<file path="src/rtl/cfg_loader_pkg.sv">
// Shared definitions for the serial configuration SRAM loader:
// FSM state encoding, default frame-start pattern and a width helper.
package cfg_loader_pkg;

    typedef enum logic [2:0] {
        ST_IDLE,
        ST_SYNC,
        ST_LOAD,
        ST_PARITY,
        ST_COMMIT,
        ST_ERROR
    } state_e;

    localparam logic [7:0] DEFAULT_SYNC_WORD = 8'hB5;

    // Smallest r with 2**r >= v; usable in constant expressions.
    function automatic int clog2(input int v);
        int r;
        r = 0;
        while ((1 << r) < v) r++;
        return r;
    endfunction

endpackage

</file>
<file path="src/rtl/cfg_shift_reg.sv">
// Serial-in, parallel-out shift register with clear and shift enable.
// New bits enter at the LSB, so the oldest bit ends up at the MSB.
module cfg_shift_reg #(
    parameter int WIDTH = 8
) (
    input  logic             clk,
    input  logic             reset,
    input  logic             clr,
    input  logic             en,
    input  logic             din,
    output logic [WIDTH-1:0] q
);

    always_ff @(posedge clk) begin
        if (reset || clr) begin
            q <= '0;
        end else if (en) begin
            q <= {q[WIDTH-2:0], din};
        end
    end

endmodule

</file>
<file path="src/rtl/config_sram_loader.sv">
// Framed bit-serial loader for transmission-gate SRAM bits; the payload is
// parity-checked in a shadow register and committed to sram_out in one edge.
//
// state  | meaning
// IDLE   | waiting for cfg_start, sram_out holds last good configuration
// SYNC   | hunting for the frame-start pattern, bounded by SYNC_TIMEOUT
// LOAD   | shifting NUM_BITS payload bits into the shadow register
// PARITY | taking the even-parity bit
// COMMIT | shadow copied to sram_out, cfg_done set
// ERROR  | cfg_error set, sram_out untouched
module config_sram_loader
    import cfg_loader_pkg::*;
#(
    parameter int         NUM_BITS     = 64,
    parameter logic [7:0] SYNC_WORD    = DEFAULT_SYNC_WORD,
    parameter int         SYNC_TIMEOUT = 256
) (
    input  logic                clk,
    input  logic                reset,
    input  logic                cfg_start,
    input  logic                cfg_valid,
    input  logic                cfg_data,
    output logic                cfg_ready,
    output logic [NUM_BITS-1:0] sram_out,
    output logic                cfg_done,
    output logic                cfg_error
);

    localparam int CNT_MAX = (NUM_BITS > SYNC_TIMEOUT) ? NUM_BITS : SYNC_TIMEOUT;
    localparam int CW      = clog2(CNT_MAX + 1);

    state_e              state_q, state_d;
    logic [CW-1:0]       cnt_q, cnt_d, cnt_inc;
    logic                par_q, par_d;
    logic                frame_clr, sync_en, shadow_en, commit, fail, xfer;
    logic [6:0]          sync_q;
    logic [NUM_BITS-1:0] shadow_q;

    assign cfg_ready = (state_q == ST_SYNC) || (state_q == ST_LOAD) || (state_q == ST_PARITY);
    assign xfer      = cfg_valid && cfg_ready;
    assign cnt_inc   = cnt_q + CW'(1);

    // Only the seven most recent bits are stored; the eighth is the live input.
    cfg_shift_reg #(.WIDTH(7)) u_sync (
        .clk(clk), .reset(reset), .clr(frame_clr), .en(sync_en), .din(cfg_data), .q(sync_q)
    );

    cfg_shift_reg #(.WIDTH(NUM_BITS)) u_shadow (
        .clk(clk), .reset(reset), .clr(frame_clr), .en(shadow_en), .din(cfg_data), .q(shadow_q)
    );

    always_ff @(posedge clk) begin
        if (reset) begin
            state_q   <= ST_IDLE;
            cnt_q     <= '0;
            par_q     <= 1'b0;
            sram_out  <= '1;
            cfg_done  <= 1'b0;
            cfg_error <= 1'b0;
        end else begin
            state_q <= state_d;
            cnt_q   <= cnt_d;
            par_q   <= par_d;
            if (frame_clr) begin
                cfg_done  <= 1'b0;
                cfg_error <= 1'b0;
            end
            if (commit) begin
                sram_out <= shadow_q;
                cfg_done <= 1'b1;
            end
            if (fail) begin
                cfg_error <= 1'b1;
            end
        end
    end

    always_comb begin
        state_d   = state_q;
        cnt_d     = cnt_q;
        par_d     = par_q;
        frame_clr = 1'b0;
        sync_en   = 1'b0;
        shadow_en = 1'b0;
        commit    = 1'b0;
        fail      = 1'b0;

        // A start pulse outranks any transfer while a frame is in flight.
        if (cfg_start && (state_q == ST_IDLE || cfg_ready)) begin
            state_d   = ST_SYNC;
            cnt_d     = '0;
            par_d     = 1'b0;
            frame_clr = 1'b1;
        end else begin
            case (state_q)
                ST_SYNC: begin
                    if (xfer) begin
                        sync_en = 1'b1;
                        if ({sync_q, cfg_data} == SYNC_WORD) begin
                            state_d = ST_LOAD;
                            cnt_d   = '0;
                        end else begin
                            cnt_d = cnt_inc;
                            if (cnt_inc == CW'(SYNC_TIMEOUT)) state_d = ST_ERROR;
                        end
                    end
                end
                ST_LOAD: begin
                    if (xfer) begin
                        shadow_en = 1'b1;
                        par_d     = par_q ^ cfg_data;
                        cnt_d     = cnt_inc;
                        if (cnt_inc == CW'(NUM_BITS)) state_d = ST_PARITY;
                    end
                end
                ST_PARITY: begin
                    if (xfer) state_d = (par_q ^ cfg_data) ? ST_ERROR : ST_COMMIT;
                end
                ST_COMMIT: begin
                    commit  = 1'b1;
                    state_d = ST_IDLE;
                end
                ST_ERROR: begin
                    fail    = 1'b1;
                    state_d = ST_IDLE;
                end
                default: state_d = ST_IDLE;
            endcase
        end
    end

endmodule

</file>
<file path="config.mk">
export PLATFORM = ihp-sg13g2
export DESIGN_NAME = config_sram_loader
export DESIGN_NICKNAME = d
export VERILOG_FILES = /design/src/rtl/cfg_loader_pkg.sv /design/src/rtl/cfg_shift_reg.sv /design/src/rtl/config_sram_loader.sv
export SDC_FILE = /design/constraint.sdc
export NUM_CORES = 1
export LEC_CHECK = 0
export BUFFER_PORTS_ARGS = -buffer_cell sg13g2_buf_2
export CAP_MARGIN = 20
export CORE_ASPECT_RATIO = 0.7
export CORE_MARGIN = 24
export CORE_UTILIZATION = 55
export CTS_CLUSTER_DIAMETER = 120
export DETAILED_ROUTE_END_ITERATION = 7
export PLACE_DENSITY = 0.78
export SETUP_SLACK_MARGIN = 0.1
export SYNTH_ARGS = -nofsm -noshare
export SYNTH_HDL_FRONTEND = slang
export SYNTH_SLANG_ARGS = --single-unit
</file>
<file path="constraint.sdc">
create_clock -name clk -period 2.6 [get_ports clk]
set_input_delay 0.13 -clock clk [delete_from_list [all_inputs] [get_ports clk]]
set_output_delay 0.13 -clock clk [all_outputs]
set_load 0.01 [all_outputs]
</file>
After elaboration in Yosys (flattened, before gate mapping)
Index checks and enable logic that the tools add are counted.
{"block": "word_totals", "regBits": 150, "in_bits": 5, "output_inout_bits": 67, "elab_cells": 70}
{"block": "classes", "add_sub_neg": 1, "n_eq_ne": 18, "n_mux": 26, "bitwise_logic": 1, "reduce_logical": 15}
{"operator": "$mux W9", "n": 3}
{"operator": "$mux W3", "n": 6}
{"operator": "$pmux W9 S2", "n": 1}
{"operator": "$mux W1", "n": 15}
{"operator": "$reduce_and A5 Y1", "n": 2}
{"operator": "$add A9 B1 Y9 const B", "n": 1}
{"operator": "$eq A9 B7 Y1 const B", "n": 1}
{"operator": "$eq A9 B9 Y1 const B", "n": 1}
{"operator": "$ne A3 B2 Y1 const B", "n": 3}
{"operator": "$pmux W3 S3", "n": 1}
{"operator": "$eq A8 B8 Y1 const B", "n": 1}
{"operator": "$eq A3 B2 Y1 const B", "n": 2}
{"operator": "$eq A3 B3 Y1 const B", "n": 2}
{"operator": "$ne A2 B2 Y1 const B", "n": 3}
{"operator": "$ne A3 B1 Y1 const B", "n": 2}
{"operator": "$reduce_bool A2 Y1", "n": 3}
{"operator": "$logic_or A1 B1 Y1", "n": 4}
{"operator": "$ne A4 B1 Y1 const B", "n": 1}
{"operator": "$eq A3 B1 Y1 const B", "n": 1}
{"operator": "$logic_not A3 Y1", "n": 1}
{"operator": "$reduce_and A3 Y1", "n": 1}
{"operator": "$logic_and A1 B1 Y1", "n": 2}
{"operator": "$ne A2 B1 Y1 const B", "n": 1}
{"operator": "$reduce_and A2 Y1", "n": 1}
{"operator": "other kinds (2)", "n": 2}

Depth between registers and ports, before layout
Gate-level depths: netlist of run 1.
{"block": "depth", "word_depth": 8, "mapped_depth": 8, "ltp_nobuf": 5}

Hierarchy
A second synthesis of run 1 with hierarchy kept.
{"block": "hier_totals", "hier_cells": 708, "hier_area_um2": 12726.1}
{"module": "config_sram_loader", "n_inst": 1, "cells_each": 397, "area_per_inst_um2": 6686.0, "seq_area_each_um2": 3870.1}
{"module": "cfg_shift_reg at u_shadow", "n_inst": 1, "cells_each": 279, "area_per_inst_um2": 5426.9, "seq_area_each_um2": 3135.3}
{"module": "cfg_shift_reg at u_sync", "n_inst": 1, "cells_each": 32, "area_per_inst_um2": 613.3, "seq_area_each_um2": 342.9}

Worst setup path after synthesis of run 1
Ideal clock, no wire load.
{"block": "synth_path", "path_type": "reg2reg", "start": "reg state_q[1]", "end": "reg cnt_q[2]", "setup_ps": 122, "arrival_ps": 918, "required_time_ps": 2478, "setup_slack_ps": 1560, "stages_incl_launch_ff": 8, "path_buffers": 2, "period_less_slack_ps": 1040, "cell_sequence": "dfrbpq_1 buf_8 nand2b_2 a21o_1 buf_4 a21oi_2 nand4_1 a21oi_2"}
{"block": "synth_via", "elab_chain_cells": 6, "word_cells_on_any_way": 15, "cone_classes": "eq/ne: 5; mux: 1; reduce/logical: 9"}
{"item": "start: declaration", "line": "config_sram_loader.sv:32", "text": "state_e state_q, state_d;"}
{"item": "start signal: assignment", "line": "config_sram_loader.sv:61", "text": "state_q <= state_d;"}
{"item": "$eq A3 B1 Y1 / $eq A3 B2 Y1 (equally long branches)", "line": "config_sram_loader.sv:39, config_sram_loader.sv:95"}
{"item": "$logic_or A1 B1 Y1 (2 in series)", "line": "config_sram_loader.sv:39", "text": "assign cfg_ready = (state_q == ST_SYNC) || (state_q == ST_LOAD) || (state_q == ST_PARITY);"}
{"item": "$logic_and A1 B1 Y1 / $logic_or A1 B1 Y1 (equally long branches)", "line": "config_sram_loader.sv:40, config_sram_loader.sv:89"}
{"item": "$ne A2 B2 Y1 (no line) / $logic_and A1 B1 Y1 (equally long branches)"}
{"item": "$reduce_and A3 Y1 (no line) / $reduce_or A2 Y1 (equally long branches)"}
{"item": "end signal: assignment", "line": "config_sram_loader.sv:62", "text": "cnt_q <= cnt_d;"}
{"item": "end: declaration", "line": "config_sram_loader.sv:33", "text": "logic [CW-1:0] cnt_q, cnt_d, cnt_inc;"}
Several ways; a longest one is shown, not always the timed one.
A chain may end at the register's enable or synchronous reset.

Worst setup path in the final report of run 1
{"block": "layout_path", "start": "reg state_q[0]", "end": "reg u_shadow.q[20]"}
{"block": "layout_via", "elab_chain_cells": 7, "word_cells_on_any_way": 14, "cone_classes": "eq/ne: 3; mux: 4; reduce/logical: 7"}
{"item": "$eq A3 B1 Y1 / $eq A3 B2 Y1 (equally long branches)", "line": "config_sram_loader.sv:39, config_sram_loader.sv:95"}
{"item": "$logic_or A1 B1 Y1 (2 in series)", "line": "config_sram_loader.sv:39"}
{"item": "$logic_and A1 B1 Y1 / $logic_or A1 B1 Y1 (equally long branches)", "line": "config_sram_loader.sv:40, config_sram_loader.sv:89"}
{"item": "$mux W1 / $logic_and A1 B1 Y1 (equally long branches)", "line": "config_sram_loader.sv:109, config_sram_loader.sv:89"}
{"item": "$mux W1, on equally long branches", "line": "config_sram_loader.sv:95, config_sram_loader.sv:89"}
{"item": "$mux W1 / $logic_or A1 B1 Y1 (equally long branches)", "line": "config_sram_loader.sv:89, cfg_shift_reg.sv:15"}
{"item": "end signal: assignment", "line": "cfg_shift_reg.sv:18", "text": "q <= {q[WIDTH-2:0], din};"}
{"item": "end: declaration", "line": "cfg_shift_reg.sv:11", "text": "output logic [WIDTH-1:0] q"}
Several ways; a longest one is shown, not always the timed one.

==> impl_metrics.json, run 1 <==
{
  "fin_crit_ns": 1.53,
  "min_delay_path_depth": 3,
  "grt_pass1_vias": 5231,
  "violations": "fanout limit",
  "wl_metal2_um": 12200,
  "die_h_um": 172,
  "dp_hpwl_um": 16500,
  "vias": 4986,
  "cap_violations": 0,
  "arrival_ns": 1.76,
  "min_to": "state_q[0]",
  "setup_viol": 0,
  "grt_pass1_wl_um": 35000,
  "wl_metal3_um": 9340,
  "rsz0062_at_grt": "no",
  "synth-seq-cells": 150,
  "hp-class": "in -> reg",
  "final_antenna_net_count": 0,
  "cts_resized": 0,
  "routed.top_layer": "Metal4",
  "fanout_violations": 1,
  "h-tree-depth": 5,
  "grt-ovfl-total": 0,
  "worst_setup_path_start_kind": "register",
  "path_class": "reg -> reg",
  "grt_use_total_pct": 7.65,
  "cp_top_family": "simple AND/OR/NAND/NOR gates",
  "syn_area_per_cell_um2": 19.0,
  "timing.rr.start": "state_q[0]",
  "cpPeakStageDelay_ns": 0.36,
  "final_core_utilization_pct": 71.8,
  "initial_core_util_pct": 56.6,
  "synth.distinct_cells": 30,
  "finalPower_uw": 5690,
  "p_leak_uw": 0.483,
  "viasPerCell": 5.37,
  "synth-main-ff-cell": "dfrbpq_1",
  "netlist_top_cells_area": "dfrbpq_1 60%, mux2_1 9.5%, nand2_1 9.4%, a21oi_1 6.7%, or2_1 4.8%",
  "vdd_drop_max_uv": 11200,
  "worstHoldStart": "cfg_start",
  "fmax_ghz": 0.654,
  "p_per_area_mw_per_mm2": 369,
  "detail_route.wirelength_um": 21900,
  "crit_cells": 6,
  "totalNegativeSetupSlack_ns": 0,
  "final_max_slew_viol_count": 0,
  "yosysTopAreaCell": "dfrbpq_1",
  "synthCells": 640,
  "fin_nets": 925,
  "first_pass_iters": 4,
  "num_rows": 32,
  "path_clk_slew_ns": 0.02,
  "cp_cell_sequence": "nand2b_2, nor3_1, buf_1, buf_1, nand2_1, a21oi_1",
  "cts_setup_buffers": 0,
  "required_ns": 2.83,
  "cts_sinks": 150,
  "mappedNetlistArea_mm2": 0.0122,
  "crit_buf_inv": 2,
  "cts_tree": "built",
  "die_w_um": 226,
  "status": "finished, violations left",
  "synth_most_common_cell": "nand2_1",
  "ios": 72,
  "taps": 0,
  "dieArea_mm2": 0.0389,
  "dr_wl_metal4_um": 404,
  "end_kind": "register",
  "wire_per_inst_um": 23.6,
  "slew_headroom_pct": 82.8,
  "synth_top_area_share_pct": 60.4,
  "worst_slew_pin_slew_ns": 0.431,
  "first_iter_violations": 175,
  "antenna_found_initial": 0,
  "clk_path_buf_depth": 3,
  "cts_buffers": 49,
  "coreArea_mm2": 0.0215,
  "ys_warn_count": 1,
  "io_buffer_count": 71,
  "fin_crit_sh_pct": 58.8,
  "path_common_cell": "buf_1",
  "worst_path_max_delay_cell": "nor3_1",
  "clk_latency_ns": 0.36,
  "r2r_end": "u_shadow.q[20]",
  "gp_congestion": 0.505,
  "diodes": 0,
  "critPathMaxFanout": 8,
  "hold_violations": 0,
  "ys_seq_area_share_pct": 60.4,
  "reg2reg_depth": 6,
  "synth_commonest_cells": "157 x nand2_1, 150 x dfrbpq_1, 90 x a21oi_1",
  "drive_gt1_share_pct": 13.7,
  "grt_start_max_net_pins": 17,
  "fin_skew_ns": 0.00811,
  "clockRootBuffer": "buf_8",
  "drc": 0,
  "area_growth_pct": 26.8,
  "reg2reg_setup_slack_ns": 1.07
}
-- worst min-delay path: cells and delay by family --
family	cells	cell delay (ns)
AO/OA/AOI/OAI	2	0.14
buffers and inverters	1	0.09
-- repair_timing --
item,CTS,global route
setup endpoints to repair,0,0
hold buffers,2,0
endpoints found under the hold margin,3,0
-- power by group --
part           switching [µW]  internal, µW  total (µW)
clock                     792          1830        2620
combinational            62.0          15.0        77.2
sequential               1.98          2980        2990
total                     856          4830        5690
-- registers in the layout (all words and copies together) (netlist names) --
signal	cells
u_sync.q	7
cnt_q	9
u_shadow.q	64
cfg_done	1
par_q	1
sram_out	64
cfg_error	1
state_q	3
-- layout by cell type (no fill, tap or decap), types with 2 or more instances in the layout --
cell	synthesis	final
or2_1	65	65
nand2b_1	9	9
dlygate4sd3_1	0	2
buf_2	13	71
dfrbpq_1	150	150
mux2_1	64	64
buf_16	0	16
xor2_1	2	2
nand2_1	157	157
nor4_2	2	2
nor2_1	10	10
nand2b_2	2	2
nand3b_1	2	2
o21ai_1	7	7
tiehi	1	150
nand3_1	3	3
and2_1	3	3
inv_1	4	14
buf_1	23	53
nand4_1	3	3
nor3_1	8	8
nor2b_1	2	2
a22oi_1	3	3
a21oi_1	90	90
a21oi_2	2	2
buf_8	1	33
-- cell type report --
type / instances / area (µm²)
fill: 941 / 6050
timing repair buffer: 126 / 1060
tie: 150 / 1090
clock inverter: 10 / 54.4
sequential: 150 / 7350
inverter: 4 / 21.8
clock buffer: 49 / 1500
multi-input combinational: 439 / 4350
-- logic make-up (layout without fill, tap and decap cells) --
group | after synthesis | in the layout | synth area share (%)
xor gates and xnor gates | 2 | 2 | 0.239
muxes | 64 | 64 | 9.54
buffers and inverters | 50 | 189 | 3.79
AOI/OAI and AO/OA | 103 | 103 | 7.84
DFF | 150 | 150 | 60.4
and+or+nand+nor | 270 | 270 | 18.1
other | 1 | 150 | 0.0596
-- routing by layer --
| metal | vias up | GRT usage (%) |
|---|---|---|
| Metal1 | 2659 | - |
| Metal2 | 2235 | 20.0 |
| Metal5 | - | 0 |
| Metal3 | 92 | 11.7 |
| Metal4 | 0 | 0 |
-- through the flow --
stage               area, µm²  std cells  setup WS [ns]  hold WS [ns]
global route            15400        928          0.909        0.0430
CTS                     15400        928           1.07        0.0258
floorplan               13300        789           1.56         0.234
detailed placement      13800        867           1.09         0.294
finish                  15400        928           1.07        0.0381
global placement        13800        867           1.18         0.291
-- how the worst max path moves through the flow --
stage,startpoint,end
after floorplan,state_q[1],cnt_q[2]
after global placement,state_q[2],u_shadow.q[12]
after detailed placement,state_q[0],u_shadow.q[20]
after CTS,state_q[0],u_shadow.q[20]
after global routing,state_q[0],u_shadow.q[20]
final,state_q[0],u_shadow.q[20]
Power figures use the tool's default switching activity.
==> run 2, diff against run 1 <==
Clock period 2.6 ns to 1.5 ns, I/O delays scaled along.
==> run 2 against run 1 <==
Net effect: the flow still finishes with violations (fanout limit); critical path depth up 1; sequential cell count did not move; sequential share of layout area shrank 0.67 points; clock-buffer cell count unchanged; clock skew rose by 0.0063 ns; worst hold slack gained 0.25 ns; sequential power is 73% higher; utilization grew 1.0 points; combinational power rose by 77%; first-iteration DRC count increased by 79%; wire length shrank 3.5%; fmax grew 19%; critical path type unchanged; critical endpoint is now u_shadow.q[23]; largest cell class unchanged; highest routed layer unchanged.
==> impl_metrics.json, run 2 (synthesis gave the netlist of run 1 again) <==
{
  "slew_headroom_pct": 87.2,
  "power_frac_comb_pct": 1.4,
  "hold_violations": 0,
  "fin_crit_sh_pct": 85.9,
  "final_antenna_net_count": 0,
  "num_rows": 32,
  "ios": 72,
  "fin_nets": 933,
  "instances_no_fill": 936,
  "first_pass_iters": 4,
  "layout_commonest_cell": "nand2_1",
  "grt_start_max_net_pins": 17,
  "detail_route.wirelength_um": 21200,
  "path_class": "reg -> reg",
  "coreArea_mm2": 0.0215,
  "drc": 0,
  "cts_buffers": 49,
  "fin_skew_ns": 0.0144,
  "p_sw_uw": 1490,
  "min_delay_path_depth": 4,
  "drive_gt1_share_pct": 15.7,
  "pwr-share-seq_pct": 52.4,
  "vias": 4990,
  "cts_sinks": 150,
  "die_w_um": 226,
  "p_per_area_mw_per_mm2": 631,
  "r2r_end": "u_shadow.q[23]",
  "violations": "fanout limit",
  "top_regs": "sram_out: 64 flops, u_shadow.q: 64 flops, cnt_q: 9 flops",
  "hp-class": "in -> reg",
  "first_iter_violations": 313,
  "dieArea_mm2": 0.0389,
  "rsz0062_at_grt": "no",
  "netSwitchingFraction_pct": 15.1,
  "clk_path_buf_depth": 3,
  "setup_viol": 0,
  "timing.rr.start": "state_q[0]",
  "grt_pass1_vias": 5161,
  "cap_violations": 0,
  "diodes": 0,
  "layout_common_cells": "157 x nand2_1, 150 x dfrbpq_1, 150 x tiehi, 90 x a21oi_1, 79 x buf_2",
  "fmax_ghz": 0.776,
  "critPathMaxFanout": 8,
  "grt-ovfl-total": 0,
  "vdd_drop_max_uv": 24700,
  "reg2reg_setup_slack_ns": 0.21,
  "grt_pass1_wl_um": 34100,
  "initial_core_util_pct": 56.6,
  "path_clk_slew_ns": 0.03,
  "pwr-share-clk_pct": 46.2,
  "worst_slew_pin_slew_ns": 0.320,
  "fill_cells": 918,
  "final_max_slew_viol_count": 0,
  "fanout_violations": 1,
  "gp_congestion": 0.506,
  "clk_latency_ns": 0.37,
  "worst_setup_path_start_kind": "register",
  "reg2reg_depth": 7,
  "h-tree-depth": 5,
  "cts_setup_buffers": 0,
  "final_core_utilization_pct": 72.9,
  "min_to": "u_sync.q[0]",
  "end_kind": "register",
  "dp_hpwl_um": 15700,
  "status": "finished, violations left",
  "die_h_um": 172,
  "required_ns": 1.74,
  "fin_crit_ns": 1.29,
  "cts_tree": "built",
  "taps": 0,
  "p_leak_uw": 0.477,
  "grt_use_total_pct": 7.51,
  "worstHoldStart": "cfg_data",
  "antenna_found_initial": 0,
  "wire_per_inst_um": 22.6,
  "arrival_ns": 1.52,
  "internal_power_uw": 8380,
  "area_growth_pct": 28.6,
  "finalPower_uw": 9870,
  "viasPerCell": 5.33,
  "totalNegativeSetupSlack_ns": 0,
  "clockRootBuffer": "buf_8",
  "placedCellCount": 873,
  "io_buffer_count": 71
}
run 2: critical path, cell delays in order, from the launching register on:
cell	delay (ns)
dfrbpq_1	0.23
nand2b_2	0.17
nor3_2	0.19
buf_8	0.14
buf_8	0.07
buf_1	0.17
nand2_1	0.11
a21oi_1	0.08
run 2: routing by layer:
metal | track usage [%] | up-vias | wire (µm)
Metal1 | - | 2673 | -
Metal3 | 11.5 | 87 | 9270
Metal5 | 0 | - | 0
Metal4 | 0 | 0 | 401
Metal2 | 19.5 | 2230 | 11500
run 2: metrics by stage:
stage | setup WS (ns) | hold WS (ns) | cell area, µm²
final | 0.212 | 0.288 | 15700
after global routing | 0.139 | 0.279 | 15700
after CTS | 0.163 | 0.284 | 15600
after detailed placement | 0.0883 | 0.287 | 14000
after global placement | 0.249 | 0.281 | 14000
after floorplan | 0.460 | 0.179 | 13300
run 2: repair_timing:
action / in CTS / in global routing
endpoints found under the hold margin: 8 / 0
gates resized for setup: 1 / 1
hold buffers: 4 / 0
endpoints found under the setup margin: 6 / 5
run 2: power groups by stage:
stage	combinational (µW)	clock, µW	sequential (µW)
final	137	4560	5180
after global routing	157	4810	5170
after CTS	128	4590	5180
after detailed placement	121	0	5220
after global placement	118	0	5220
after floorplan	94.8	0	5210
run 2: cell type report:
class                           instances  area, µm²  area share (%)
Inverter                                4       21.8           0.139
Clock inverter                         10       54.4           0.348
Multi-Input combinational cell        439       4370            27.9
Clock buffer                           49       1500            9.61
Sequential cell                       150       7350            46.9
Tie cell                              150       1090            6.95
Timing Repair Buffer                  134       1270            8.11
run 2: worst max path at each step:
| stage | from | endpoint | cells after the start |
|---|---|---|---|
| 2_1_floorplan | state_q[1] | cnt_q[2] | 7 |
| 3_3_place_gp | state_q[2] | u_shadow.q[29] | 6 |
| 3_5_place_dp | state_q[0] | u_shadow.q[23] | 7 |
| 4_1_cts | state_q[2] | cnt_q[5] | 7 |
| 5_1_grt | state_q[2] | u_shadow.q[29] | 7 |
| 6_report | state_q[0] | u_shadow.q[23] | 7 |
==> run 3, diff against run 2 <==
Settings changed: CORE_ASPECT_RATIO 0.7 to default, SLEW_MARGIN from default to 0, SYNTH_HIERARCHICAL from default to 1.
==> run 3 against run 2 <==
Net effect: the run still ends with fanout limit unresolved; synthesized cell count is 11% higher; non-clock buffer count is 23 higher; die area is 2.8% higher; clock skew is 0.0097 ns lower; final cell count is 8.4% higher; final area is 2.7% higher; synthesized area is 4.6% higher; critical path depth is 2 lower; utilization is 1.0 points lower; sequential cell count stayed put; clock power hardly changed; worst hold slack better by 0.0032 ns.
==> impl_metrics.json, run 3 <==
{
  "final_antenna_net_count": 0,
  "timing.rr.start": "state_q[0]",
  "worst_setup_path_start_kind": "register",
  "hold_violations": 0,
  "syn_area_per_cell_um2": 18.0,
  "cts_tree": "built",
  "synth-main-ff-cell": "dfrbpq_1",
  "fmax_ghz": 0.747,
  "fill_cells": 1011,
  "cap_violations": 0,
  "detail_route.wirelength_um": 22300,
  "p_per_area_mw_per_mm2": 617,
  "synth_most_common_cell": "dfrbpq_1",
  "totalNegativeSetupSlack_ns": 0,
  "taps": 0,
  "antenna_found_initial": 0,
  "wire_per_inst_um": 22.0,
  "cts_buffers": 49,
  "fin_crit_ns": 1.34,
  "drive_gt1_share_pct": 20.9,
  "crit_start": "state_q[0]",
  "arrival_ns": 1.58,
  "end_kind": "register",
  "synth_top_area_share_pct": 57.7,
  "path_class": "reg -> reg",
  "cp_cell_sequence": "buf_1, nor2b_1, a22oi_1, a221oi_1, dlygate4sd3_1",
  "clockRootBuffer": "buf_8",
  "mappedNetlistArea_mm2": 0.0127,
  "cp_top_family": "buffers and inverters",
  "reg2reg_setup_slack_ns": 0.16,
  "p_leak_uw": 0.498,
  "ys_warn_count": 5,
  "crit_cells": 5,
  "reg2reg_depth": 5,
  "ios": 72,
  "die_w_um": 200,
  "first_pass_iters": 4,
  "gp_congestion": 0.489,
  "top_regs": "sram_out: 64 flops, u_shadow/q: 64 flops, cnt_q: 9 flops",
  "netlist_top_cells_area": "dfrbpq_1 58%, nand3_1 9.3%, nand2_1 8.2%, a21oi_2 7.6%, nand2b_1 5.4%",
  "violations": "fanout limit",
  "crit_buf_inv": 2,
  "path_clk_slew_ns": 0.03,
  "status": "finished, violations left",
  "setup_viol": 0,
  "first_iter_violations": 347,
  "layout_common_cells": "150 x dfrbpq_1, 150 x tiehi, 143 x nand2_1, 130 x nand3_1, 91 x buf_2",
  "vias": 5428,
  "slew_headroom_pct": 86.4,
  "cts_sinks": 150,
  "fin_nets": 1012,
  "io_buffer_count": 71,
  "final_max_slew_viol_count": 0,
  "yosysTopAreaCell": "dfrbpq_1",
  "grt-ovfl-total": 0,
  "vdd_drop_max_uv": 9970,
  "fin_crit_sh_pct": 89.2,
  "required_ns": 1.75,
  "rsz0062_at_grt": "no",
  "ff_latch_area_mm2": 0.00735,
  "synthCells": 708,
  "synth-seq-cells": 150,
  "die_h_um": 200,
  "worst_path_max_delay_cell": "dlygate4sd3_1",
  "hp-class": "reg -> reg",
  "synth.distinct_cells": 28,
  "synth_commonest_cells": "150 x dfrbpq_1, 143 x nand2_1, 130 x nand3_1",
  "critPathMaxFanout": 8,
  "grt_start_max_net_pins": 17,
  "grt_use_total_pct": 7.67,
  "grt_pass1_wl_um": 35600,
  "initial_core_util_pct": 56.9,
  "cpPeakStageDelay_ns": 0.41,
  "clk_latency_ns": 0.37,
  "dieArea_mm2": 0.0400,
  "fanout_violations": 1,
  "diodes": 0,
  "ys_seq_area_share_pct": 57.7,
  "multi_input_area_mm2": 0.00465,
  "clk_path_buf_depth": 3,
  "viasPerCell": 5.35,
  "fin_skew_ns": 0.00476,
  "area_growth_pct": 26.3,
  "num_rows": 39,
  "dp_hpwl_um": 16800,
  "endpoint": "state_q[0]",
  "finalPower_uw": 9920,
  "drc": 0,
  "worst_slew_pin_slew_ns": 0.342,
  "coreArea_mm2": 0.0224,
  "h-tree-depth": 5,
  "grt_pass1_vias": 5624,
  "r2r_end": "state_q[0]"
}
==> run 3: cell count changes after synthesis, sizes merged, moves of 15 or more <==
cell / before / now
nand2b: 11 / 77
nand2: 158 / 143
nand3: 3 / 130
or2: 65 / 6
mux2: 64 / 0
a21oi: 92 / 76
==> run 3: final cells by class <==
type / instances / share of cell area (%)
tie cells: 150 / 6.77
clock inverters: 10 / 0.339
repair buffers: 157 / 8.59
flip-flops and latches: 150 / 45.7
clock buffers: 49 / 9.36
inverters: 8 / 0.271
multi-input cells: 491 / 28.9
==> run 3: how the worst min path moves through the flow <==
stage / startpoint / endpoint / slack (ns) / depth (start not counted)
finish: cfg_error / cfg_error / 0.29 / 2
global route: cfg_error / cfg_error / 0.31 / 2
CTS: cfg_error / cfg_error / 0.29 / 2
detailed placement: cfg_error / cfg_error / 0.28 / 2
global placement: cfg_error / cfg_error / 0.28 / 2
floorplan: cfg_data / u_shadow/q[0] / 0.18 / 2
==> run 3: stage by stage <==
stage	utilization [%]	instances	hold slack [ns]	worst slack, ns	instance area, µm²
6_report	71.9	1015	0.291	0.162	16100
3_3_place_gp	64.4	950	0.276	0.200	14400
5_1_grt	71.9	1015	0.307	0.102	16100
4_1_cts	71.8	1014	0.287	0.112	16000
2_1_floorplan	-	855	0.181	0.331	13800
3_5_place_dp	64.4	950	0.280	0.180	14400
==> run 3: worst min-delay path: stages, from the launching register on <==
cell and delay (ns):
dfrbpq_1 0.17, a21oi_1 0.05, nor2_1 0.03
==> run 3: what timing repair did <==
item                                    in CTS  in global routing
endpoints found under the setup margin       0                 55
endpoints found under the hold margin        6                  0
hold buffers                                 5                  0
setup buffers                                0                  1
gates resized for setup                      0                  9
==> run 3: routing by layer <==
metal	GRT usage (%)	share of wire (%)	vias to the layer above	routed length, µm
Metal1	-	-	2940	-
Metal2	20.6	57	2392	12800
Metal3	11.1	40	94	9000
Metal4	0	2.4	2	526
Metal5	0	0.0090	-	2
==> run 3: kinds of logic after synthesis <==
kind of cell           count (synthesis)  share of synthesized area (%)
AO/OA/AOI/OAI                         85                           9.10
XOR/XNOR                              10                           1.14
buffers and inverters                 64                           5.55
flip-flops                           150                           57.7
other                                  3                          0.171
AND/OR/NAND/NOR                      396                           26.3
==> run 3: power by group <==
| group | switching (µW) | internal (µW) |
|---|---|---|
| combinational | 145 | 49.0 |
| sequential | 1.91 | 5170 |
| clock | 1370 | 3180 |
